`config.mk`:
```
export PLATFORM = asap7
export DESIGN_NAME = ps2_host_tx
export DESIGN_NICKNAME = d
export VERILOG_FILES = /design/src/rtl/ps2_host_tx.sv
export SDC_FILE = /design/constraint.sdc
export NUM_CORES = 1
export LEC_CHECK = 0
export CORE_MARGIN = 1
export CORE_UTILIZATION = 48
export CORNER = TC
export CTS_CLUSTER_DIAMETER = 50
export DETAILED_ROUTE_END_ITERATION = 12
export DONT_BUFFER_PORTS = 1
export PLACE_DENSITY_LB_ADDON = 0.15
export SLEW_MARGIN = 5
export SYNTH_ARGS = -nofsm -noshare
export SYNTH_HDL_FRONTEND = slang
export SYNTH_SLANG_ARGS = --single-unit
```
`constraint.sdc`:
```
# times in ps, capacitances in fF
create_clock -name i_clk -period 808 [get_ports i_clk]
set_clock_uncertainty 20 [all_clocks]
set_input_delay 121.2 -clock i_clk [delete_from_list [all_inputs] [get_ports i_clk]]
set_output_delay 121.2 -clock i_clk [all_outputs]
set_load 5 [all_outputs]
```
`src/rtl/ps2_host_tx.sv`:
```
// Host-to-device PS/2 transmitter.
// Sends one command byte to the keyboard through open-drain pull-low enables.
// Sequence: clock inhibit, request-to-send, 10 device-clocked bits, ACK check.
// A single cycle counter times the inhibit window and then the overall frame timeout.
module ps2_host_tx #(
    parameter int CLK_INHIBIT_CYCLES = 5000,
    parameter int TIMEOUT_CYCLES     = 1000000,
    parameter int CNT_W              = 20
) (
    input  logic       i_clk,
    input  logic       i_rst,
    input  logic [7:0] i_tx_data,
    input  logic       i_tx_valid,
    output logic       o_tx_ready,
    output logic       o_tx_done,
    output logic       o_tx_err,
    output logic       o_busy,
    input  logic       i_ps2_clk,
    input  logic       i_ps2_data,
    output logic       o_ps2_clk_oe,
    output logic       o_ps2_data_oe
);

    typedef enum logic [2:0] {
        S_IDLE,
        S_INHIBIT,
        S_SEND,
        S_ACK,
        S_WAIT_IDLE
    } state_t;

    localparam logic [CNT_W-1:0] C_INH_LAST = CNT_W'(CLK_INHIBIT_CYCLES - 1);
    localparam logic [CNT_W-1:0] C_TO_LAST  = CNT_W'(TIMEOUT_CYCLES - 1);
    localparam logic [3:0]       C_IDX_STOP = 4'd9;

    state_t           r_state;
    logic [2:0]       r_clk_sync;
    logic [1:0]       r_data_sync;
    logic [9:0]       r_frame;
    logic [3:0]       r_idx;
    logic [CNT_W-1:0] r_cnt;
    logic             r_done;
    logic             r_err;
    logic             r_clk_oe;
    logic             r_data_oe;

    logic             w_fall;
    logic             w_dsync;
    logic             w_timeout;

    assign w_fall    = r_clk_sync[2] & ~r_clk_sync[1];
    assign w_dsync   = r_data_sync[1];
    assign w_timeout = (r_cnt == C_TO_LAST);

    // ready/busy are plain decodes of the state register, so they cannot disagree with it
    assign o_tx_ready    = (r_state == S_IDLE);
    assign o_busy        = (r_state != S_IDLE);
    assign o_tx_done     = r_done;
    assign o_tx_err      = r_err;
    assign o_ps2_clk_oe  = r_clk_oe;
    assign o_ps2_data_oe = r_data_oe;

    // Resynchronise the asynchronous PS/2 lines; presetting high avoids a false fall after reset
    always_ff @(posedge i_clk) begin
        if (i_rst) begin
            r_clk_sync  <= 3'b111;
            r_data_sync <= 2'b11;
        end else begin
            r_clk_sync  <= {r_clk_sync[1:0], i_ps2_clk};
            r_data_sync <= {r_data_sync[0], i_ps2_data};
        end
    end

    // Transmit sequencer: inhibit, start bit, device-clocked shifting, ACK and timeout handling
    always_ff @(posedge i_clk) begin
        if (i_rst) begin
            r_state   <= S_IDLE;
            r_frame   <= '0;
            r_idx     <= '0;
            r_cnt     <= '0;
            r_done    <= 1'b0;
            r_err     <= 1'b0;
            r_clk_oe  <= 1'b0;
            r_data_oe <= 1'b0;
        end else begin
            r_done <= 1'b0;
            r_err  <= 1'b0;
            case (r_state)
                S_IDLE: begin
                    if (i_tx_valid) begin
                        r_frame  <= {1'b1, ~^i_tx_data, i_tx_data};
                        r_cnt    <= '0;
                        r_idx    <= '0;
                        r_clk_oe <= 1'b1;
                        r_state  <= S_INHIBIT;
                    end
                end
                S_INHIBIT: begin
                    if (r_cnt == C_INH_LAST) begin
                        r_clk_oe  <= 1'b0;
                        r_data_oe <= 1'b1;
                        r_cnt     <= '0;
                        r_idx     <= '0;
                        r_state   <= S_SEND;
                    end else begin
                        r_cnt <= r_cnt + 1'b1;
                    end
                end
                S_SEND: begin
                    // timeout wins over a simultaneous clock fall
                    if (w_timeout) begin
                        r_data_oe <= 1'b0;
                        r_err     <= 1'b1;
                        r_state   <= S_IDLE;
                    end else begin
                        r_cnt <= r_cnt + 1'b1;
                        if (w_fall) begin
                            r_data_oe <= ~r_frame[r_idx];
                            r_idx     <= r_idx + 1'b1;
                            if (r_idx == C_IDX_STOP) begin
                                r_state <= S_ACK;
                            end
                        end
                    end
                end
                S_ACK: begin
                    r_clk_oe  <= 1'b0;
                    r_data_oe <= 1'b0;
                    if (w_timeout) begin
                        r_err   <= 1'b1;
                        r_state <= S_IDLE;
                    end else begin
                        r_cnt <= r_cnt + 1'b1;
                        if (w_fall) begin
                            if (!w_dsync) begin
                                r_state <= S_WAIT_IDLE;
                            end else begin
                                r_err   <= 1'b1;
                                r_state <= S_IDLE;
                            end
                        end
                    end
                end
                S_WAIT_IDLE: begin
                    if (w_timeout) begin
                        r_err   <= 1'b1;
                        r_state <= S_IDLE;
                    end else begin
                        r_cnt <= r_cnt + 1'b1;
                        if (r_clk_sync[1] && w_dsync) begin
                            r_done  <= 1'b1;
                            r_state <= S_IDLE;
                        end
                    end
                end
                default: begin
                    r_clk_oe  <= 1'b0;
                    r_data_oe <= 1'b0;
                    r_state   <= S_IDLE;
                end
            endcase
        end
    end

endmodule

```
`asap7_excerpts/config.mk`:
```
# Excerpt of asap7/config.mk
# The design's config.mk overrides what is set with ?=.
export DONT_USE_CELLS          = *x1p*_ASAP7* *xp*_ASAP7*
export DONT_USE_CELLS          += SDF* ICG*
export MIN_ROUTING_LAYER       ?= M2
export MIN_CLK_ROUTING_LAYER   ?= M4
export MAX_ROUTING_LAYER       ?= M7
```
`asap7_excerpts/tech.lef`:
```
# Excerpt of asap7/lef/asap7_tech_1x_201209.lef
LAYER M1
  TYPE ROUTING ;
  DIRECTION VERTICAL ;
  PITCH 0.036 ;
  WIDTH 0.018 ;
END M1
LAYER M2
  TYPE ROUTING ;
  DIRECTION HORIZONTAL ;
  WIDTH 0.018 ;
  PITCH 0.045 0.036 ;
END M2
LAYER M3
  TYPE ROUTING ;
  DIRECTION VERTICAL ;
  PITCH 0.036 ;
  WIDTH 0.018 ;
END M3
LAYER M4
  TYPE ROUTING ;
  DIRECTION HORIZONTAL ;
  PITCH 0.048 ;
  WIDTH 0.024 ;
END M4
LAYER M5
  TYPE ROUTING ;
  DIRECTION VERTICAL ;
  PITCH 0.048 ;
  WIDTH 0.024 ;
END M5
LAYER M6
  TYPE ROUTING ;
  DIRECTION HORIZONTAL ;
  PITCH 0.064 ;
  WIDTH 0.032 ;
END M6
LAYER M7
  TYPE ROUTING ;
  DIRECTION VERTICAL ;
  PITCH 0.064 ;
  WIDTH 0.032 ;
  TYPE ROUTING ;
  DIRECTION VERTICAL ;
END M7
# Excerpt of asap7/lef/asap7sc7p5t_28_R_1x_220121a.lef
SITE asap7sc7p5t
  CLASS CORE ;
  SIZE 0.054 BY 0.270 ;
END asap7sc7p5t
```
`asap7_excerpts/setRC.tcl`:
```
# Excerpt of asap7/setRC.tcl
# kohm/um and fF/um, for estimates until the routed wires are extracted.
set_layer_rc -layer M2 -resistance 4.62311E-02 -capacitance 1.84542E-01
set_layer_rc -layer M3 -resistance 3.63251E-02 -capacitance 1.53955E-01
set_layer_rc -layer M4 -resistance 2.03083E-02 -capacitance 1.89434E-01
set_layer_rc -layer M5 -resistance 1.93005E-02 -capacitance 1.71593E-01
set_layer_rc -layer M6 -resistance 1.18619E-02 -capacitance 1.76146E-01
set_layer_rc -layer M7 -resistance 1.25311E-02 -capacitance 1.47030E-01
set_wire_rc -signal -resistance 3.23151E-02 -capacitance 1.73323E-01
set_wire_rc -clock -resistance 5.13971E-02 -capacitance 1.44549E-01
```
`asap7_excerpts/cells.lib`:
```
/* Excerpt of the cell library that the flow read, with its values unchanged. It holds, for a
   selection of cell families, the type with the most total area after synthesis of run 1. Some
   cells of the worst setup path after layout of run 1 are included. Some of that path's arcs have
   their delay table, with only the index points near the path's slews and loads. Further tables are
   examples, with their first few index points only. All files have the units and conditions of the
   first. Everything else is left out. */
/* asap7/lib/NLDM/asap7sc7p5t_AO_RVT_TT_nldm_211120.lib.gz */
library (asap7sc7p5t_AO_RVT_TT_nldm_211120) {
  delay_model : table_lookup;
  capacitive_load_unit (1,ff);
  leakage_power_unit : "1pW";
  time_unit : "1ps";
  voltage_unit : "1V";
  input_threshold_pct_fall : 50;
  input_threshold_pct_rise : 50;
  nom_temperature : 25;
  nom_voltage : 0.7;
  output_threshold_pct_fall : 50;
  output_threshold_pct_rise : 50;
  slew_lower_threshold_pct_fall : 10;
  slew_lower_threshold_pct_rise : 10;
  slew_upper_threshold_pct_fall : 90;
  slew_upper_threshold_pct_rise : 90;
  operating_conditions (PVT_0P7V_25C) {
    process : 1;
    temperature : 25;
    voltage : 0.7;
  }
  lu_table_template (delay_template_7x7_x1) {
    variable_1 : input_net_transition;
    variable_2 : total_output_net_capacitance;
  }
  cell (AO21x1_ASAP7_75t_R) {
    area : 0.08748;
    pin (Y) {
      direction : output;
      function : "(A1 * A2) + (B)";
      max_capacitance : 46.08;
      timing () {
        related_pin : "A2";
        timing_sense : positive_unate;
        timing_type : combinational;
        cell_fall (delay_template_7x7_x1) {
          index_1 ("20, 40, 80");
          index_2 ("5.76, 11.52");
          values ( \
            "41.2373, 60.0472", \
            "46.514, 65.2414", \
            "53.7463, 72.7057" \
          );
        }
      }
    }
    pin (A1) {
      direction : input;
      capacitance : 0.556025;
    }
    pin (A2) {
      direction : input;
      capacitance : 0.57002;
    }
    pin (B) {
      direction : input;
      capacitance : 0.570737;
    }
  }
}
/* asap7/lib/NLDM/asap7sc7p5t_INVBUF_RVT_TT_nldm_220122.lib.gz */
library (asap7sc7p5t_INVBUF_RVT_TT_nldm_211120) {
  lu_table_template (delay_template_7x7_x1) {
    variable_1 : input_net_transition;
    variable_2 : total_output_net_capacitance;
  }
  cell (INVx5_ASAP7_75t_R) {
    area : 0.10206;
    pin (Y) {
      direction : output;
      function : "!A";
      max_capacitance : 184.32;
      timing () {
        related_pin : "A";
        timing_sense : negative_unate;
        timing_type : combinational;
        cell_fall (delay_template_7x7_x1) {
          index_1 ("20, 40, 80");
          index_2 ("11.52, 23.04");
          values ( \
            "16.3926, 24.0205", \
            "21.9666, 31.1393", \
            "29.2722, 41.9583" \
          );
        }
      }
    }
    pin (A) {
      direction : input;
      capacitance : 2.90749;
    }
  }
}
/* asap7/lib/NLDM/asap7sc7p5t_OA_RVT_TT_nldm_211120.lib.gz */
library (asap7sc7p5t_OA_RVT_TT_nldm_211120) {
  cell (OA211x2_ASAP7_75t_R) {
    area : 0.11664;
    leakage_power () {
      value : 158.446;
    }
    pin (Y) {
      direction : output;
      function : "(A1 * B * C) + (A2 * B * C)";
      max_capacitance : 92.16;
    }
    pin (A1) {
      direction : input;
      capacitance : 0.488092;
    }
    pin (A2) {
      direction : input;
      capacitance : 0.516908;
    }
    pin (B) {
      direction : input;
      capacitance : 0.393812;
    }
    pin (C) {
      direction : input;
      capacitance : 0.404454;
    }
  }
}
/* asap7/lib/NLDM/asap7sc7p5t_SEQ_RVT_TT_nldm_220123.lib */
library (asap7sc7p5t_SEQ_RVT_TT_nldm_220123) {
  power_lut_template (passive_power_template_7x1) {
    variable_1 : input_transition_time;
  }
  cell (DFFHQNx1_ASAP7_75t_R) {
    area : 0.2916;
    leakage_power () {
      value : 229.737;
    }
    pin (QN) {
      direction : output;
      function : "IQN";
      max_capacitance : 46.08;
    }
    pin (CLK) {
      direction : input;
      capacitance : 0.474736;
      internal_power () {
        when : "(!D * !QN)";
        fall_power (passive_power_template_7x1) {
          index_1 ("5, 10");
          values ( \
            "0.573837, 0.570405" \
          );
        }
      }
    }
    pin (D) {
      direction : input;
      capacitance : 0.558822;
    }
    ff (IQN,IQNN) {
      clocked_on : "CLK";
      next_state : "!D";
    }
  }
}
/* asap7/lib/NLDM/asap7sc7p5t_SIMPLE_RVT_TT_nldm_211120.lib.gz */
library (asap7sc7p5t_SIMPLE_RVT_TT_nldm_211120) {
  lu_table_template (delay_template_7x7_x1) {
    variable_1 : input_net_transition;
    variable_2 : total_output_net_capacitance;
  }
  cell (AND2x4_ASAP7_75t_R) {
    area : 0.1458;
    pin (Y) {
      direction : output;
      function : "(A * B)";
      max_capacitance : 184.32;
      timing () {
        related_pin : "A";
        timing_sense : positive_unate;
        timing_type : combinational;
        cell_fall (delay_template_7x7_x1) {
          index_1 ("40, 80");
          index_2 ("2.88, 5.76");
          values ( \
            "31.4456, 34.5488", \
            "40.9609, 44.3947" \
          );
        }
      }
    }
    pin (A) {
      direction : input;
      capacitance : 1.02282;
    }
    pin (B) {
      direction : input;
      capacitance : 0.986417;
    }
  }
  cell (NAND2x1_ASAP7_75t_R) {
    area : 0.08748;
    leakage_power () {
      value : 91.2355;
    }
    pin (Y) {
      direction : output;
      function : "(!A) + (!B)";
      max_capacitance : 46.08;
    }
    pin (A) {
      direction : input;
      capacitance : 0.990183;
    }
    pin (B) {
      direction : input;
      capacitance : 0.990331;
    }
  }
  cell (NAND2x2_ASAP7_75t_R) {
    area : 0.1458;
    pin (Y) {
      direction : output;
      function : "(!A) + (!B)";
      max_capacitance : 92.16;
      timing () {
        related_pin : "B";
        timing_sense : negative_unate;
        timing_type : combinational;
        cell_rise (delay_template_7x7_x1) {
          index_1 ("10, 20");
          index_2 ("5.76, 11.52");
          values ( \
            "19.2224, 30.8196", \
            "22.8014, 34.3481" \
          );
        }
      }
    }
    pin (A) {
      direction : input;
      capacitance : 1.92205;
    }
    pin (B) {
      direction : input;
      capacitance : 2.03952;
    }
  }
  cell (OR3x1_ASAP7_75t_R) {
    area : 0.08748;
    leakage_power () {
      value : 98.7865;
    }
    pin (Y) {
      direction : output;
      function : "(A) + (B) + (C)";
      max_capacitance : 46.08;
    }
    pin (A) {
      direction : input;
      capacitance : 0.591509;
    }
    pin (B) {
      direction : input;
      capacitance : 0.553062;
    }
    pin (C) {
      direction : input;
      capacitance : 0.553348;
    }
  }
  cell (OR4x1_ASAP7_75t_R) {
    area : 0.10206;
    pin (Y) {
      direction : output;
      function : "(A) + (B) + (C) + (D)";
      max_capacitance : 46.08;
      timing () {
        related_pin : "A";
        timing_sense : positive_unate;
        timing_type : combinational;
        cell_fall (delay_template_7x7_x1) {
          index_1 ("20, 40, 80");
          index_2 ("1.44, 2.88");
          values ( \
            "38.9533, 45.5377", \
            "44.657, 51.1899", \
            "53.5045, 60.4767" \
          );
        }
      }
    }
    pin (A) {
      direction : input;
      capacitance : 0.596175;
    }
    pin (B) {
      direction : input;
      capacitance : 0.551855;
    }
    pin (C) {
      direction : input;
      capacitance : 0.547777;
    }
    pin (D) {
      direction : input;
      capacitance : 0.567232;
    }
  }
}
```
### Yosys cells after proc, flatten, opt, wreduce, memory -nomap -nowiden

Cells that the tools add are included.

* input port bits: 13
* output and inout bits: 6
* register bits after elaboration: 46

* add/subtract/negate cells: 2
* mux-type cells: 35
* eq/ne operators: 16
* bitwise operators: 6
* reduce and logical (&&, ||, !) cells: 16
* $lt $le $gt $ge: 1

Operator list (number)
* 20-bit 2-to-1 mux: 3
* 20-bit one-hot mux with 3 select lines: 1
* 3-bit 2-to-1 mux: 10
* 20-bit by 1-bit adder with 20-bit output (second input constant): 1
* 20-bit by 13-bit == test with 1-bit output (second input constant): 1
* 20-bit == test (second input constant): 1
* 4-bit 2-to-1 mux: 4
* 3-bit one-hot mux with 5 select lines: 1
* 3-bit != test (second input constant): 4
* 4-bit one-hot mux with 3 select lines: 1
* 1-bit 2-to-1 mux: 11
* 2-bit != test (second input constant): 5
* 3-bit AND reduction: 3
* 3-bit nonzero test: 3
* 8-bit XNOR reduction: 1
* 3-bit by 2-bit == test with 1-bit output (second input constant): 2
* 1-bit one-hot mux with 3 select lines: 2
* 6-bit AND reduction: 1
* 3-bit OR reduction: 2
* 4-bit by 5-bit less-than comparator with 1-bit output (second input constant): 1
* 1-bit inverter: 5
* 5-bit AND reduction: 1
* 4-bit by 1-bit adder with 4-bit output (second input constant): 1
* 1-bit binary-select mux with 4-bit select: 1
* other kinds (9): 10

### Logic depth before layout (Yosys ltp)

Gate-level depths: netlist of run 1.

* word-level depth: 6
* mapped depth: 10
* gate-level depth less buffers: 8

### Worst setup path after synthesis of run 1

No wires, ideal clock.

* path kind: register to register
* from: register r_state[1]
* to: register r_cnt[17]
* required time: 767.8 ps
* setup time: 20.2 ps
* setup slack: 445.8 ps
* data arrival time: 322.0 ps
* clock period less this slack: 362.2 ps
* buffers on the path: 1
* stages on the path, launching flop included: 10
* cell sequence: DFFHQNx1 > AND2x4 > NAND2x2 > INVx5 > AO21x1 > BUFx6f > OR4x1 > OR3x1 > OAI21x1 > AND3x2

* elaborated cells on any way between the ends: 11
* those cells by class: eq/ne: 6; mux: 1; reduce/logical: 4

RTL lines
* start: declaration: RTL line 36 `state_t r_state;`
* start signal: assignment: RTL line 77 `r_state <= S_IDLE;`
* start signal: assignment: RTL line 95 `r_state <= S_INHIBIT;`
* start signal: assignment: RTL line 104 `r_state <= S_SEND;`
* 3-bit zero test (*)
* via o_tx_ready: RTL line 14 `output logic o_tx_ready,`
* 2-bit != test (no source line) or 3-bit nonzero test (tied branches)
* 3-bit AND reduction (no source line)
* end signal: assignment: RTL line 106 `r_cnt <= r_cnt + 1'b1;`
* end signal: assignment: RTL line 116 `r_cnt <= r_cnt + 1'b1;`
* end signal: assignment: RTL line 133 `r_cnt <= r_cnt + 1'b1;`
* end: declaration: RTL line 41 `logic [CNT_W-1:0] r_cnt;`

Mark *: on every way through the listed nets, which the timed path passes. The rest lies on a longest branch.
A chain may end at the register's enable or synchronous reset.

### Final worst setup path of run 1

* from: register r_state[2]
* to: register r_cnt[19]

Same word-level chain as after synthesis.

### Use of the excerpt's cells after synthesis of run 1

Cells by type
* DFFHQNx1: number 46, area of all instances 13.414 um2
* OA211x2: number 21, area of all instances 2.449 um2
* NAND2x1: number 26, area of all instances 2.274 um2
* OR3x1: number 19, area of all instances 1.662 um2
* AO21x1: number 10, area of all instances 0.875 um2
* OR4x1: number 8, area of all instances 0.816 um2
* AND2x4: number 1, area of all instances 0.146 um2
* NAND2x2: number 1, area of all instances 0.146 um2
* INVx5: number 1, area of all instances 0.102 um2
* types not in the excerpt (24): number 146, area of all instances 14.186 um2
* all cells: number 279, area of all instances 36.071 um2

### Worst setup path after layout of run 1, arc by arc

With extracted wires. A load is pins plus wire; the timer also models wire resistance, so a delay can differ from the table's value at that load.

* path kind: register to register
* clock arrival at the launching flip-flop: 53.8 ps

Arc by arc
* DFFHQNx1: arc CLK->QN, edge in and out rise->fall, wire delay to the input 0.0 ps, input transition 39.1 ps, output load 7.36 fF, cell delay 87.0 ps, output arrival 140.8 ps
* AND2x4: arc A->Y, edge in and out fall->fall, wire delay to the input 1.0 ps, input transition 66.2 ps, output load 4.17 fF, cell delay 39.1 ps, output arrival 180.9 ps
* NAND2x2: arc B->Y, edge in and out fall->rise, wire delay to the input 0.3 ps, input transition 14.0 ps, output load 8.43 fF, cell delay 25.4 ps, output arrival 206.6 ps
* INVx5: arc A->Y, edge in and out rise->fall, wire delay to the input 0.4 ps, input transition 56.2 ps, output load 12.14 fF, cell delay 24.1 ps, output arrival 231.1 ps
* AO21x1: arc A2->Y, edge in and out fall->fall, wire delay to the input 0.7 ps, input transition 31.9 ps, output load 8.18 fF, cell delay 51.6 ps, output arrival 283.4 ps
* OR4x1: arc A->Y, edge in and out fall->fall, wire delay to the input 1.3 ps, input transition 62.8 ps, output load 2.33 fF, cell delay 53.8 ps, output arrival 338.4 ps
* OR4x1: arc D->Y, edge in and out fall->fall, wire delay to the input 0.1 ps, input transition 26.7 ps, output load 1.07 fF, cell delay 42.6 ps, output arrival 381.2 ps
* XOR2x2: arc B->Y, edge in and out fall->rise, wire delay to the input 0.1 ps, input transition 17.3 ps, output load 0.61 fF, cell delay 34.6 ps, output arrival 415.9 ps
* AND3x1: arc C->Y, edge in and out rise->rise, wire delay to the input 0.0 ps, input transition 9.4 ps, output load 0.63 fF, cell delay 23.7 ps, output arrival 439.6 ps

* data arrival time: 439.7 ps
* required time: 831.6 ps
* setup slack: 392.0 ps

==> impl_results.html, run 1 <==
<table>
<tr><th>Metric</th><th>Value</th></tr>
<tr><th colspan="2">GRT</th></tr>
<tr><td>Congestion Overflow GR</td><td>0</td></tr>
<tr><td>Pin count of the biggest net entering global routing</td><td>24</td></tr>
<tr><td>Global-route wire length before repair</td><td>986 um</td></tr>
<tr><td>Global-route usage over all layers</td><td>0.0664</td></tr>
<tr><td>Via count of the first global-routing pass</td><td>2214</td></tr>
<tr><th colspan="2">Yosys</th></tr>
<tr><td>Cell area after synthesis</td><td>36.1 um^2</td></tr>
<tr><td>Number of distinct library cells after synthesis</td><td>33</td></tr>
<tr><td>Most frequent cells after synthesis</td><td>DFFHQNx1 (46), INVx1 (26), NAND2x1 (26)</td></tr>
<tr><td>Most frequently used cell type in the post-synthesis netlist</td><td>DFFHQNx1</td></tr>
<tr><td>Area fraction of the dominant cell type after synthesis</td><td>0.372</td></tr>
<tr><td>Main synth FF type</td><td>DFFHQNx1</td></tr>
<tr><td>Synthesized instance count</td><td>279</td></tr>
<tr><td>Dominant cells by area after synthesis</td><td>DFFHQNx1 (37%), OA211x2 (6.8%), NAND2x1 (6.3%)</td></tr>
<tr><td>Syn_nets</td><td>292</td></tr>
<tr><td>Proportion of synthesized chip area in sequential cells</td><td>0.372</td></tr>
<tr><td>Synthesized area per cell</td><td>0.129 um^2</td></tr>
<tr><td>Post-synthesis register bit count</td><td>46</td></tr>
<tr><td>Dominant cell type by area after synthesis</td><td>DFFHQNx1</td></tr>
<tr><td>Async set-reset flop share out of synthesis</td><td>0</td></tr>
<tr><td>Synth warn</td><td>1</td></tr>
<tr><th colspan="2">Finish</th></tr>
<tr><td>Layout overhead on the synthesized area</td><td>3.68%</td></tr>
<tr><td>Share of final-layout standard cells stronger than drive strength 1</td><td>0.266</td></tr>
<tr><td>Final standard cell count with taps included and fillers excluded</td><td>336</td></tr>
<tr><td>Number of filler cells placed in the layout</td><td>377</td></tr>
<tr><td>Count of nets after finishing</td><td>287</td></tr>
<tr><td>Diode count</td><td>0</td></tr>
<tr><th colspan="2">Pwr</th></tr>
<tr><td>Peak VDD IR</td><td>1.27 mV</td></tr>
<tr><td>Power per standard cell area</td><td>5320 nW/um^2</td></tr>
<tr><td>Leakage</td><td>31.0 nW</td></tr>
<tr><th colspan="2">Clocking</th></tr>
<tr><td>Post-cts sizing count</td><td>0</td></tr>
<tr><td>Root buffer cell</td><td>BUFx2</td></tr>
<tr><td>Clock-pin slew reported for the worst setup and hold paths after clock tree synthesis</td><td>39 ps</td></tr>
<tr><td>Sinks on the clock net</td><td>46</td></tr>
<tr><td>Post-CTS setup buffer count</td><td>0</td></tr>
<tr><td>Insertion delay of the later-clocked pin in the worst-skew pair</td><td>56 ps</td></tr>
<tr><td>Hold buffer count at cts</td><td>0</td></tr>
<tr><td>Deepest clock path buffer count</td><td>2</td></tr>
<tr><td>Inserted Clock Buffers</td><td>5</td></tr>
<tr><td>Clock tree from TritonCTS</td><td>done</td></tr>
<tr><td>Level count of the clock H-tree</td><td>2</td></tr>
<tr><th colspan="2">Setup path</th></tr>
<tr><td>Worst R2R Path Depth</td><td>8</td></tr>
<tr><td>Data arrival time of the worst path</td><td>440 ps</td></tr>
<tr><td>Crit end category</td><td>flip-flop</td></tr>
<tr><td>Critical path destination</td><td>r_cnt[19]</td></tr>
<tr><td>Reg-to-Reg End</td><td>r_cnt[19]</td></tr>
<tr><td>Required arrival time at the worst endpoint</td><td>832 ps</td></tr>
<tr><td>Critical-path cell list</td><td>AND2x4 -&gt; NAND2x2 -&gt; INVx5 -&gt; AO21x1 -&gt; OR4x1 -&gt; OR4x1 -&gt; XOR2x2 -&gt; AND3x1</td></tr>
<tr><td>Top fanout value on the critical path</td><td>11</td></tr>
<tr><td>Startpoint kind of the worst setup timing path</td><td>flip-flop</td></tr>
<tr><td>Slack of the worst reg-to-reg path</td><td>392 ps</td></tr>
<tr><td>First element of the critical path</td><td>r_state[2]</td></tr>
<tr><td>CP dominant cell by count</td><td>OR4x1</td></tr>
<tr><td>Crit Path Class</td><td>flip-flop to flip-flop</td></tr>
<tr><td>Highest cell delay on the worst timing path</td><td>87 ps</td></tr>
<tr><td>Reg-to-reg critical path startpoint</td><td>r_state[2]</td></tr>
<tr><td>Slowest cell on crit path</td><td>DFFHQNx1</td></tr>
<tr><th colspan="2">Floorplan</th></tr>
<tr><td>Height of the chip</td><td>10.7 um</td></tr>
<tr><td>Die footprint</td><td>114 um^2</td></tr>
<tr><td>Row cnt</td><td>31</td></tr>
<tr><td>Core Region</td><td>72.3 um^2</td></tr>
<tr><td>Effective utilization at floorplan</td><td>0.499</td></tr>
<tr><td>Count of pins on the block boundary</td><td>19</td></tr>
<tr><td>Die X</td><td>10.7 um</td></tr>
<tr><th colspan="2">Timing</th></tr>
<tr><td>Final count of hold timing violations</td><td>0</td></tr>
<tr><td>Total setup violations reported at the end of the flow</td><td>0</td></tr>
<tr><td>Worst slew margin relative to its limit</td><td>0.524</td></tr>
<tr><td>Hold_ws</td><td>24.5 ps</td></tr>
<tr><td>Least-Margin Pin Slew</td><td>152 ps</td></tr>
<tr><td>Achievable frequency</td><td>2400 MHz</td></tr>
<tr><td>Max-slew violation total from the final report</td><td>0</td></tr>
<tr><td>Share of the cycle needed by the critical path after routing</td><td>0.515</td></tr>
<tr><td>Final critical-path required period</td><td>416 ps</td></tr>
<tr><td>RSZ-0062 raised after global routing</td><td>no</td></tr>
<tr><td>Final sum of negative setup slack</td><td>0 ps</td></tr>
<tr><th colspan="2">Drt</th></tr>
<tr><td>Number of iterations in the first detailed-routing pass</td><td>2</td></tr>
<tr><td>Wire per inst</td><td>1.78 um</td></tr>
<tr><td>Final ANT Viol Nets</td><td>0</td></tr>
<tr><td>Number of DRC violations after detailed-routing iteration 0</td><td>72</td></tr>
<tr><td>Via-to-Cell Ratio</td><td>7.22</td></tr>
<tr><td>Routed wire length</td><td>597 um</td></tr>
<tr><td>Total via count after detailed routing</td><td>2425</td></tr>
<tr><td>DRC violation count after routing</td><td>0</td></tr>
<tr><th colspan="2">Placement</th></tr>
<tr><td>Count of placed standard cells including taps</td><td>329</td></tr>
<tr><td>Routability cong.</td><td>0.581</td></tr>
<tr><td>Placed wire-length estimate</td><td>437 um</td></tr>
<tr><td>Port buffer count</td><td>0</td></tr>
<tr><th colspan="2">Flow run</th></tr>
<tr><td>Reported max-cap violation count</td><td>0</td></tr>
<tr><th colspan="2">Outcome</th></tr>
<tr><td>Outcome</td><td>finished, final reports clean</td></tr>
<tr><th colspan="2">Min path</th></tr>
<tr><td>Hold crit path type</td><td>flip-flop to flip-flop</td></tr>
</table>
-- layer usage --
metal / vias up / track usage / routed length, um
M1: 976 / - / -
M7: - / 0 / 0
M5: 0 / 0.0203 / 20
M4: 19 / 0.0177 / 42
M6: 0 / 0 / 0
M3: 118 / 0.132 / 290
M2: 1312 / 0.154 / 244
-- layout make-up --
class,instances,area (um^2),area share
inverter,27,1.24,0.0331
tap,62,1.81,0.0483
sequential,46,13.4,0.359
multi-input combinational,194,20.4,0.545
clock inverter,1,0.0729,0.00195
clock buffer,6,0.481,0.0129
-- stage by stage --
stage          instance area, um^2   util  total power [W]  setup slack (ps)
2_1_floorplan                 36.1      -         0.000168               446
3_3_place_gp                  36.8  0.509         0.000171               398
3_5_place_dp                  36.8  0.509         0.000171               394
4_1_cts                       37.4  0.517         0.000199               391
5_1_grt                       37.4  0.517         0.000205               379
6_report                      37.4  0.517         0.000199               392
-- critical path, delay by kind of cell, from the launching register on --
kind	cells	cell delay (ps)
simple gates	5	185
compound gates	1	52
flops	1	87
buf+inv	1	24
xor+xnor	1	35
-- placed cells by master (no fill, tap or decap) --
master and count:
DFFHQNx1 46, INVx1 26, NAND2x1 26, OA211x2 21
OR3x1 19, AND3x1 17, NOR2x1 11, OAI21x1 11
AO21x1 10, AND2x2 10, OA21x2 9, OR2x2 8
OR4x1 8, XNOR2x2 7, AND5x1 6, AOI21x1 5
AND4x1 5, XOR2x2 5, BUFx2 5, OR5x1 4
AO32x1 3, AND2x4 1, NAND2x2 1, INVx5 1
NOR3x1 1, NAND3x1 1, OA31x2 1, AO31x2 1
AND3x2 1, AOI221x1 1, AOI211x1 1, BUFx4f 1
INVx3 1
-- state kept, by name, summed over array words and instances (netlist names) --
signal and count:
r_cnt 20, r_frame 10, r_idx 4, r_clk_sync 3, r_state 3, r_data_sync 2
o_ps2_clk_oe 1, o_ps2_data_oe 1, o_tx_done 1, o_tx_err 1
-- worst min-delay path by stage --
stage / start / to / slack (ps) / cells after the start
6_report: r_data_sync[0] / r_data_sync[1] / 24 / 1
5_1_grt: r_data_sync[0] / r_data_sync[1] / 27 / 1
4_1_cts: r_data_sync[0] / r_data_sync[1] / 24 / 1
3_5_place_dp: r_data_sync[0] / r_data_sync[1] / 26 / 1
3_3_place_gp: r_data_sync[0] / r_data_sync[1] / 26 / 1
2_1_floorplan: r_clk_sync[0] / r_clk_sync[1] / 26 / 1
-- cells by family (layout without fill, tap and decap cells) --
family,Yosys count,after routing,share of synthesized area
AOI/OAI and AO/OA,63,63,0.202
buffers and inverters,39,34,0.0631
xor gates and xnor gates,12,12,0.0534
DFF,46,46,0.372
and+or+nand+nor,119,119,0.310
-- report_power, final --
| part | switching, W | internal (W) |
|---|---|---|
| combinational | 0.0000451 | 0.0000349 |
| clock | 0.0000213 | 0.00000914 |
| sequential | 0.00000825 | 0.0000803 |
No activity file was read; power rests on OpenSTA's default activity.
==> run 2: changes to the inputs <==
==> constraint.sdc (replaced) <==
# times in ps, capacitances in fF
create_clock -name i_clk -period 375 [get_ports i_clk]
set_clock_uncertainty 20 [all_clocks]
set_input_delay 56.25 -clock i_clk [delete_from_list [all_inputs] [get_ports i_clk]]
set_output_delay 56.25 -clock i_clk [all_outputs]
set_load 5 [all_outputs]
==> run 2 against run 1 <==
- combinational power rose by 140%
- via count rose by 2.6%
- hold slack got worse by 24 ps
- utilization increased by 4.0 points
- power grew 120%
- final cell count is 11% higher
- worst setup slack worse by 370 ps
- largest cell class unchanged
- highest routed layer unchanged
==> impl_results.html, run 2 (synthesized netlist as in run 1, its figures left out) <==
<table>
<tr><th>Metric</th><th>Value</th></tr>
<tr><th colspan="2">Pwr</th></tr>
<tr><td>Peak VDD IR</td><td>2.37 mV</td></tr>
<tr><td>Power per standard cell area</td><td>11100 nW/um^2</td></tr>
<tr><td>Psw</td><td>0.000167 W</td></tr>
<tr><td>Power share of the clock group</td><td>0.155</td></tr>
<tr><td>Part of the power in combinational logic</td><td>0.433</td></tr>
<tr><td>Part of the total power dissipated in sequential elements</td><td>0.412</td></tr>
<tr><td>Switching portion of total power</td><td>0.373</td></tr>
<tr><td>Power Internal</td><td>0.000281 W</td></tr>
<tr><td>Leakage</td><td>35.4 nW</td></tr>
<tr><th colspan="2">Clocking</th></tr>
<tr><td>Inserted Clock Buffers</td><td>5</td></tr>
<tr><td>Level count of the clock H-tree</td><td>2</td></tr>
<tr><td>Hold buffer count at cts</td><td>13</td></tr>
<tr><td>Deepest clock path buffer count</td><td>2</td></tr>
<tr><td>Sinks on the clock net</td><td>46</td></tr>
<tr><td>Post-CTS setup buffer count</td><td>0</td></tr>
<tr><td>Clock-pin slew reported for the worst setup and hold paths after clock tree synthesis</td><td>46 ps</td></tr>
<tr><td>Insertion delay of the later-clocked pin in the worst-skew pair</td><td>58 ps</td></tr>
<tr><td>Root buffer cell</td><td>BUFx2</td></tr>
<tr><td>Post-cts sizing count</td><td>0</td></tr>
<tr><td>Clock tree from TritonCTS</td><td>done</td></tr>
<tr><th colspan="2">Setup path</th></tr>
<tr><td>Slowest cell on crit path</td><td>DFFHQNx1</td></tr>
<tr><td>Top fanout value on the critical path</td><td>6</td></tr>
<tr><td>CP dominant cell by count</td><td>OR4x1</td></tr>
<tr><td>Worst path buffer plus inverter count</td><td>0</td></tr>
<tr><td>Required arrival time at the worst endpoint</td><td>400 ps</td></tr>
<tr><td>Slack of the worst reg-to-reg path</td><td>26 ps</td></tr>
<tr><td>Critical-path cell list</td><td>OR3x1 -&gt; OR5x1 -&gt; OR4x1 -&gt; OR4x1 -&gt; XOR2x2 -&gt; AND3x1</td></tr>
<tr><td>Highest cell delay on the worst timing path</td><td>65 ps</td></tr>
<tr><td>Data arrival time of the worst path</td><td>374 ps</td></tr>
<tr><td>Startpoint kind of the worst setup timing path</td><td>flip-flop</td></tr>
<tr><td>Cell family with most CP delay</td><td>simple AND/OR/NAND/NOR gates</td></tr>
<tr><td>Crit end category</td><td>flip-flop</td></tr>
<tr><td>Crit Path Class</td><td>flip-flop to flip-flop</td></tr>
<tr><th colspan="2">Finish</th></tr>
<tr><td>Reg with most FFs</td><td>r_cnt</td></tr>
<tr><td>Most common library cell in the layout ignoring fill and taps</td><td>DFFHQNx1</td></tr>
<tr><td>Most used cells in the layout excluding fill and tap cells</td><td>DFFHQNx1 (46), INVx1 (26), NAND2x1 (26), BUFx2 (24), OA211x2 (21)</td></tr>
<tr><td>Count of nets after finishing</td><td>322</td></tr>
<tr><td>Share of the core filled with cells in the final layout</td><td>0.557</td></tr>
<tr><td>Number of flip-flops in the largest register</td><td>20</td></tr>
<tr><td>Leading registers by flop count</td><td>r_cnt: 20 flops, r_frame: 10 flops, r_idx: 4 flops</td></tr>
<tr><td>Layout overhead on the synthesized area</td><td>11.6%</td></tr>
<tr><td>Diode count</td><td>0</td></tr>
<tr><td>Share of final-layout standard cells stronger than drive strength 1</td><td>0.352</td></tr>
<tr><th colspan="2">Outcome</th></tr>
<tr><td>Outcome</td><td>finished, final reports clean</td></tr>
<tr><th colspan="2">Floorplan</th></tr>
<tr><td>Row cnt</td><td>31</td></tr>
<tr><td>Effective utilization at floorplan</td><td>0.499</td></tr>
<tr><td>Height of the chip</td><td>10.7 um</td></tr>
<tr><td>Die X</td><td>10.7 um</td></tr>
<tr><td>Core Region</td><td>72.3 um^2</td></tr>
<tr><td>Count of pins on the block boundary</td><td>19</td></tr>
<tr><td>Die footprint</td><td>114 um^2</td></tr>
<tr><th colspan="2">GRT</th></tr>
<tr><td>Global-route wire length before repair</td><td>1020 um</td></tr>
<tr><td>Global-route usage over all layers</td><td>0.0687</td></tr>
<tr><td>Via count of the first global-routing pass</td><td>2393</td></tr>
<tr><td>Pin count of the biggest net entering global routing</td><td>24</td></tr>
<tr><td>Congestion Overflow GR</td><td>0</td></tr>
<tr><th colspan="2">Drt</th></tr>
<tr><td>Routed wire length</td><td>621 um</td></tr>
<tr><td>Via-to-Cell Ratio</td><td>6.69</td></tr>
<tr><td>Number of iterations in the first detailed-routing pass</td><td>4</td></tr>
<tr><td>DRC violation count after routing</td><td>0</td></tr>
<tr><td>Wire per inst</td><td>1.67 um</td></tr>
<tr><td>Total via count after detailed routing</td><td>2489</td></tr>
<tr><td>Final ANT Viol Nets</td><td>0</td></tr>
<tr><td>Number of DRC violations after detailed-routing iteration 0</td><td>69</td></tr>
<tr><th colspan="2">Placement</th></tr>
<tr><td>Place WS</td><td>29.9 ps</td></tr>
<tr><td>Routability cong.</td><td>0.577</td></tr>
<tr><td>Placed wire-length estimate</td><td>455 um</td></tr>
<tr><td>Port buffer count</td><td>0</td></tr>
<tr><th colspan="2">Timing</th></tr>
<tr><td>Least-Margin Pin Slew</td><td>155 ps</td></tr>
<tr><td>Max-slew violation total from the final report</td><td>0</td></tr>
<tr><td>Achievable frequency</td><td>2860 MHz</td></tr>
<tr><td>Final critical-path required period</td><td>349 ps</td></tr>
<tr><td>RSZ-0062 raised after global routing</td><td>no</td></tr>
<tr><td>Total setup violations reported at the end of the flow</td><td>0</td></tr>
<tr><td>Final sum of negative setup slack</td><td>0 ps</td></tr>
<tr><td>Worst slew margin relative to its limit</td><td>0.516</td></tr>
<tr><td>Setup slack after layout</td><td>25.9 ps</td></tr>
<tr><td>Share of the cycle needed by the critical path after routing</td><td>0.931</td></tr>
<tr><td>Final count of hold timing violations</td><td>0</td></tr>
<tr><th colspan="2">Min path</th></tr>
<tr><td>Hold crit path type</td><td>input pin to flip-flop</td></tr>
<tr><th colspan="2">Flow run</th></tr>
<tr><td>Reported max-cap violation count</td><td>0</td></tr>
</table>
-- run 2: changes by cell type in the layout (fill, tap and decap cells not counted), sizes merged --
cell,delta
BUF,+35
INV,+1
-- run 2: layer usage --
| metal | routed length [um] | global-route usage |
|---|---|---|
| M7 | 0 | 0 |
| M6 | 0 | 0 |
| M5 | 21 | 0.0244 |
| M4 | 32 | 0.0180 |
| M3 | 305 | 0.139 |
| M2 | 260 | 0.152 |
-- run 2: final cells by class --
class,count,area [um^2]
fill,383,32.1
multi-input combinational,194,20.4
clock inverter,2,0.146
inverter,27,1.24
sequential,46,13.4
timing repair buffer,35,2.78
clock buffer,6,0.481
tap,62,1.81
-- run 2: power by group through the flow --
stage / logic, W / clock network [W] / registers [W]
after global placement: 0.000190 / 0 / 0.000191
after global routing: 0.000203 / 0.0000751 / 0.000185
after CTS: 0.000192 / 0.0000704 / 0.000184
final: 0.000194 / 0.0000694 / 0.000184
after detailed placement: 0.000189 / 0 / 0.000191
after floorplan: 0.000170 / 0 / 0.000192
-- run 2: stage by stage --
stage / power (W) / instances / hold slack (ps) / instance area [um^2]
after floorplan: 0.000363 / 279 / 25.7 / 36.1
after global placement: 0.000381 / 345 / 26.0 / 38.2
after detailed placement: 0.000380 / 345 / 25.9 / 38.2
after CTS: 0.000447 / 366 / 0.883 / 39.8
after global routing: 0.000463 / 372 / 0.0827 / 40.3
final: 0.000447 / 372 / 0.822 / 40.3
-- run 2: final timing paths --
path	startpoint	end	depth (start not counted)
worst max-delay path	r_cnt[5]	r_cnt[19]	6
worst min-delay path	i_rst	r_frame[9]	2
worst max register to register	r_cnt[5]	r_cnt[19]	6
worst min register to register	r_data_sync[0]	r_data_sync[1]	1
==> run 3: changes to the inputs <==
--- a/config.mk
+++ b/config.mk
@@ -11,7 +11,7 @@
 export CTS_CLUSTER_DIAMETER = 50
 export DETAILED_ROUTE_END_ITERATION = 12
 export DONT_BUFFER_PORTS = 1
-export PLACE_DENSITY_LB_ADDON = 0.15
+export PLACE_DENSITY_LB_ADDON = 0.25
 export SLEW_MARGIN = 5
 export SYNTH_ARGS = -nofsm -noshare
 export SYNTH_HDL_FRONTEND = slang
==> run 3 against run 2 <==
- die area unchanged
- largest power group unchanged
- utilization is 0.20 points lower
- via count decreased by 0.12%
- flip-flop and latch count unchanged
- critical path type unchanged
- worst setup slack lost 6.2 ps
- largest cell class unchanged
- highest routed layer unchanged
- power shrank 0.68%
- clock power shrank 4.3%
==> impl_results.html, run 3 (synthesized netlist as in run 1, its figures left out) <==
<table>
<tr><th>Metric</th><th>Value</th></tr>
<tr><th colspan="2">GRT</th></tr>
<tr><td>Congestion Overflow GR</td><td>0</td></tr>
<tr><td>Global-route wire length before repair</td><td>1040 um</td></tr>
<tr><td>Pin count of the biggest net entering global routing</td><td>24</td></tr>
<tr><td>Global-route usage over all layers</td><td>0.0710</td></tr>
<tr><td>Via count of the first global-routing pass</td><td>2436</td></tr>
<tr><th colspan="2">Timing</th></tr>
<tr><td>Least-Margin Pin Slew</td><td>153 ps</td></tr>
<tr><td>Achievable frequency</td><td>2810 MHz</td></tr>
<tr><td>RSZ-0062 raised after global routing</td><td>no</td></tr>
<tr><td>Share of the cycle needed by the critical path after routing</td><td>0.947</td></tr>
<tr><td>Worst slew margin relative to its limit</td><td>0.523</td></tr>
<tr><td>Final sum of negative setup slack</td><td>0 ps</td></tr>
<tr><td>Total setup violations reported at the end of the flow</td><td>0</td></tr>
<tr><td>Max-slew violation total from the final report</td><td>0</td></tr>
<tr><td>Final critical-path required period</td><td>355 ps</td></tr>
<tr><td>Final count of hold timing violations</td><td>0</td></tr>
<tr><th colspan="2">Finish</th></tr>
<tr><td>Area occupied by registers</td><td>13.4 um^2</td></tr>
<tr><td>Most used cells in the layout excluding fill and tap cells</td><td>DFFHQNx1 (46), BUFx2 (27), INVx1 (26), NAND2x1 (26), OA211x2 (21)</td></tr>
<tr><td>Number of filler cells placed in the layout</td><td>389</td></tr>
<tr><td>Number of flip-flops in the largest register</td><td>20</td></tr>
<tr><td>Diode count</td><td>0</td></tr>
<tr><td>Final standard cell count with taps included and fillers excluded</td><td>371</td></tr>
<tr><td>Most common library cell in the layout ignoring fill and taps</td><td>DFFHQNx1</td></tr>
<tr><td>Leading registers by flop count</td><td>r_cnt: 20 flops, r_frame: 10 flops, r_idx: 4 flops</td></tr>
<tr><td>Count of nets after finishing</td><td>321</td></tr>
<tr><td>Share of final-layout standard cells stronger than drive strength 1</td><td>0.350</td></tr>
<tr><td>Layout overhead on the synthesized area</td><td>11.2%</td></tr>
<tr><td>Total area of multi-input combinational cells</td><td>20.4 um^2</td></tr>
<tr><td>Reg with most FFs</td><td>r_cnt</td></tr>
<tr><th colspan="2">Flow run</th></tr>
<tr><td>Reported max-cap violation count</td><td>0</td></tr>
<tr><th colspan="2">Clocking</th></tr>
<tr><td>Inserted Clock Buffers</td><td>5</td></tr>
<tr><td>Post-cts sizing count</td><td>0</td></tr>
<tr><td>Deepest clock path buffer count</td><td>2</td></tr>
<tr><td>Sinks on the clock net</td><td>46</td></tr>
<tr><td>Root buffer cell</td><td>BUFx2</td></tr>
<tr><td>Clock tree from TritonCTS</td><td>done</td></tr>
<tr><td>Level count of the clock H-tree</td><td>2</td></tr>
<tr><td>Clock-pin slew reported for the worst setup and hold paths after clock tree synthesis</td><td>46 ps</td></tr>
<tr><td>Insertion delay of the later-clocked pin in the worst-skew pair</td><td>58 ps</td></tr>
<tr><th colspan="2">Drt</th></tr>
<tr><td>Total via count after detailed routing</td><td>2486</td></tr>
<tr><td>Number of iterations in the first detailed-routing pass</td><td>4</td></tr>
<tr><td>Via-to-Cell Ratio</td><td>6.70</td></tr>
<tr><td>Routed wire length</td><td>626 um</td></tr>
<tr><td>Wire per inst</td><td>1.69 um</td></tr>
<tr><td>Routed wl M4</td><td>33 um</td></tr>
<tr><td>Routed length on M3</td><td>315 um</td></tr>
<tr><td>Final ANT Viol Nets</td><td>0</td></tr>
<tr><td>DRC violation count after routing</td><td>0</td></tr>
<tr><td>DRT M2 WL</td><td>254 um</td></tr>
<tr><td>Number of DRC violations after detailed-routing iteration 0</td><td>40</td></tr>
<tr><th colspan="2">Setup path</th></tr>
<tr><td>Required arrival time at the worst endpoint</td><td>399 ps</td></tr>
<tr><td>CP dominant cell by count</td><td>AND3x1</td></tr>
<tr><td>Number of cells on the critical path</td><td>6</td></tr>
<tr><td>Startpoint kind of the worst setup timing path</td><td>flip-flop</td></tr>
<tr><td>Data arrival time of the worst path</td><td>379 ps</td></tr>
<tr><td>Top fanout value on the critical path</td><td>9</td></tr>
<tr><td>Crit Path Class</td><td>flip-flop to flip-flop</td></tr>
<tr><td>Slowest cell on crit path</td><td>DFFHQNx1</td></tr>
<tr><td>Worst R2R Path Depth</td><td>6</td></tr>
<tr><td>Worst path buffer plus inverter count</td><td>0</td></tr>
<tr><td>Highest cell delay on the worst timing path</td><td>73 ps</td></tr>
<tr><td>Crit end category</td><td>flip-flop</td></tr>
<tr><td>Cell family with most CP delay</td><td>simple AND/OR/NAND/NOR gates</td></tr>
<tr><td>Critical-path cell list</td><td>AND4x1 -&gt; AND3x1 -&gt; AND5x1 -&gt; OR2x2 -&gt; OR3x1 -&gt; AND3x1</td></tr>
<tr><th colspan="2">Floorplan</th></tr>
<tr><td>Count of pins on the block boundary</td><td>19</td></tr>
<tr><td>Die X</td><td>10.7 um</td></tr>
<tr><td>Effective utilization at floorplan</td><td>0.499</td></tr>
<tr><td>Row cnt</td><td>31</td></tr>
<tr><td>Die footprint</td><td>114 um^2</td></tr>
<tr><td>Core Region</td><td>72.3 um^2</td></tr>
<tr><td>Height of the chip</td><td>10.7 um</td></tr>
<tr><th colspan="2">Pwr</th></tr>
<tr><td>Leakage</td><td>34.9 nW</td></tr>
<tr><td>Post-layout power</td><td>0.000444 W</td></tr>
<tr><td>Power per standard cell area</td><td>11100 nW/um^2</td></tr>
<tr><td>Peak VDD IR</td><td>2.52 mV</td></tr>
<tr><th colspan="2">Outcome</th></tr>
<tr><td>Outcome</td><td>finished, final reports clean</td></tr>
<tr><th colspan="2">Placement</th></tr>
<tr><td>Routability cong.</td><td>0.563</td></tr>
<tr><td>Port buffer count</td><td>0</td></tr>
<tr><td>Count of placed standard cells including taps</td><td>343</td></tr>
<tr><td>Placed wire-length estimate</td><td>457 um</td></tr>
<tr><th colspan="2">Min path</th></tr>
<tr><td>Hold crit path type</td><td>input pin to flip-flop</td></tr>
<tr><td>Hold Path Depth</td><td>2</td></tr>
</table>
[run 3: through the flow]
stage          hold slack [ps]  utilization  cell area [um^2]  worst slack, ps
2_1_floorplan             25.7            -              36.1             12.8
3_3_place_gp              26.3        0.526              38.1             25.0
3_5_place_dp              26.5        0.526              38.1             21.2
4_1_cts                  0.442        0.548              39.6             18.3
5_1_grt                  0.119        0.555              40.1             8.65
6_report                  2.98        0.555              40.1             19.7
[run 3: final timing paths]
check	from	end	slack, ps
setup / recovery	r_cnt[10]	r_cnt[4]	20
hold reg to reg	r_data_sync[0]	r_data_sync[1]	22
setup reg to reg	r_cnt[10]	r_cnt[4]	20
hold / removal	i_tx_data[2]	r_frame[2]	3
[run 3: what timing repair did]
| action | CTS | global route |
|---|---|---|
| endpoints found under the hold margin | 17 | 8 |
| endpoints found under the setup margin | 0 | 0 |
| hold buffers | 13 | 7 |
| setup buffers | 0 | 0 |
[run 3: metal layers]
layer  global-route usage  share of wire  vias to the layer above
M3                  0.150           0.50                       86
M4                 0.0234          0.053                       20
M2                  0.152           0.41                     1335
M7                      0              0                        -
M6                      0              0                        0
M1                      -              -                     1045
M5                 0.0188          0.035                        0
[run 3: where the power goes]
part	internal [W]	leakage, nW	switching [W]
Combinational	0.0000869	24.2	0.000106
Clock	0.0000199	0.554	0.0000464
Sequential	0.000173	10.2	0.0000115
[run 3: final cells by class]
cell class | count | share of cell area
Sequential cell | 46 | 0.334
Inverter | 27 | 0.0309
Clock inverter | 1 | 0.00182
Tap cell | 62 | 0.0451
Timing Repair Buffer | 34 | 0.0669
Clock buffer | 7 | 0.0127
Multi-Input combinational cell | 194 | 0.508
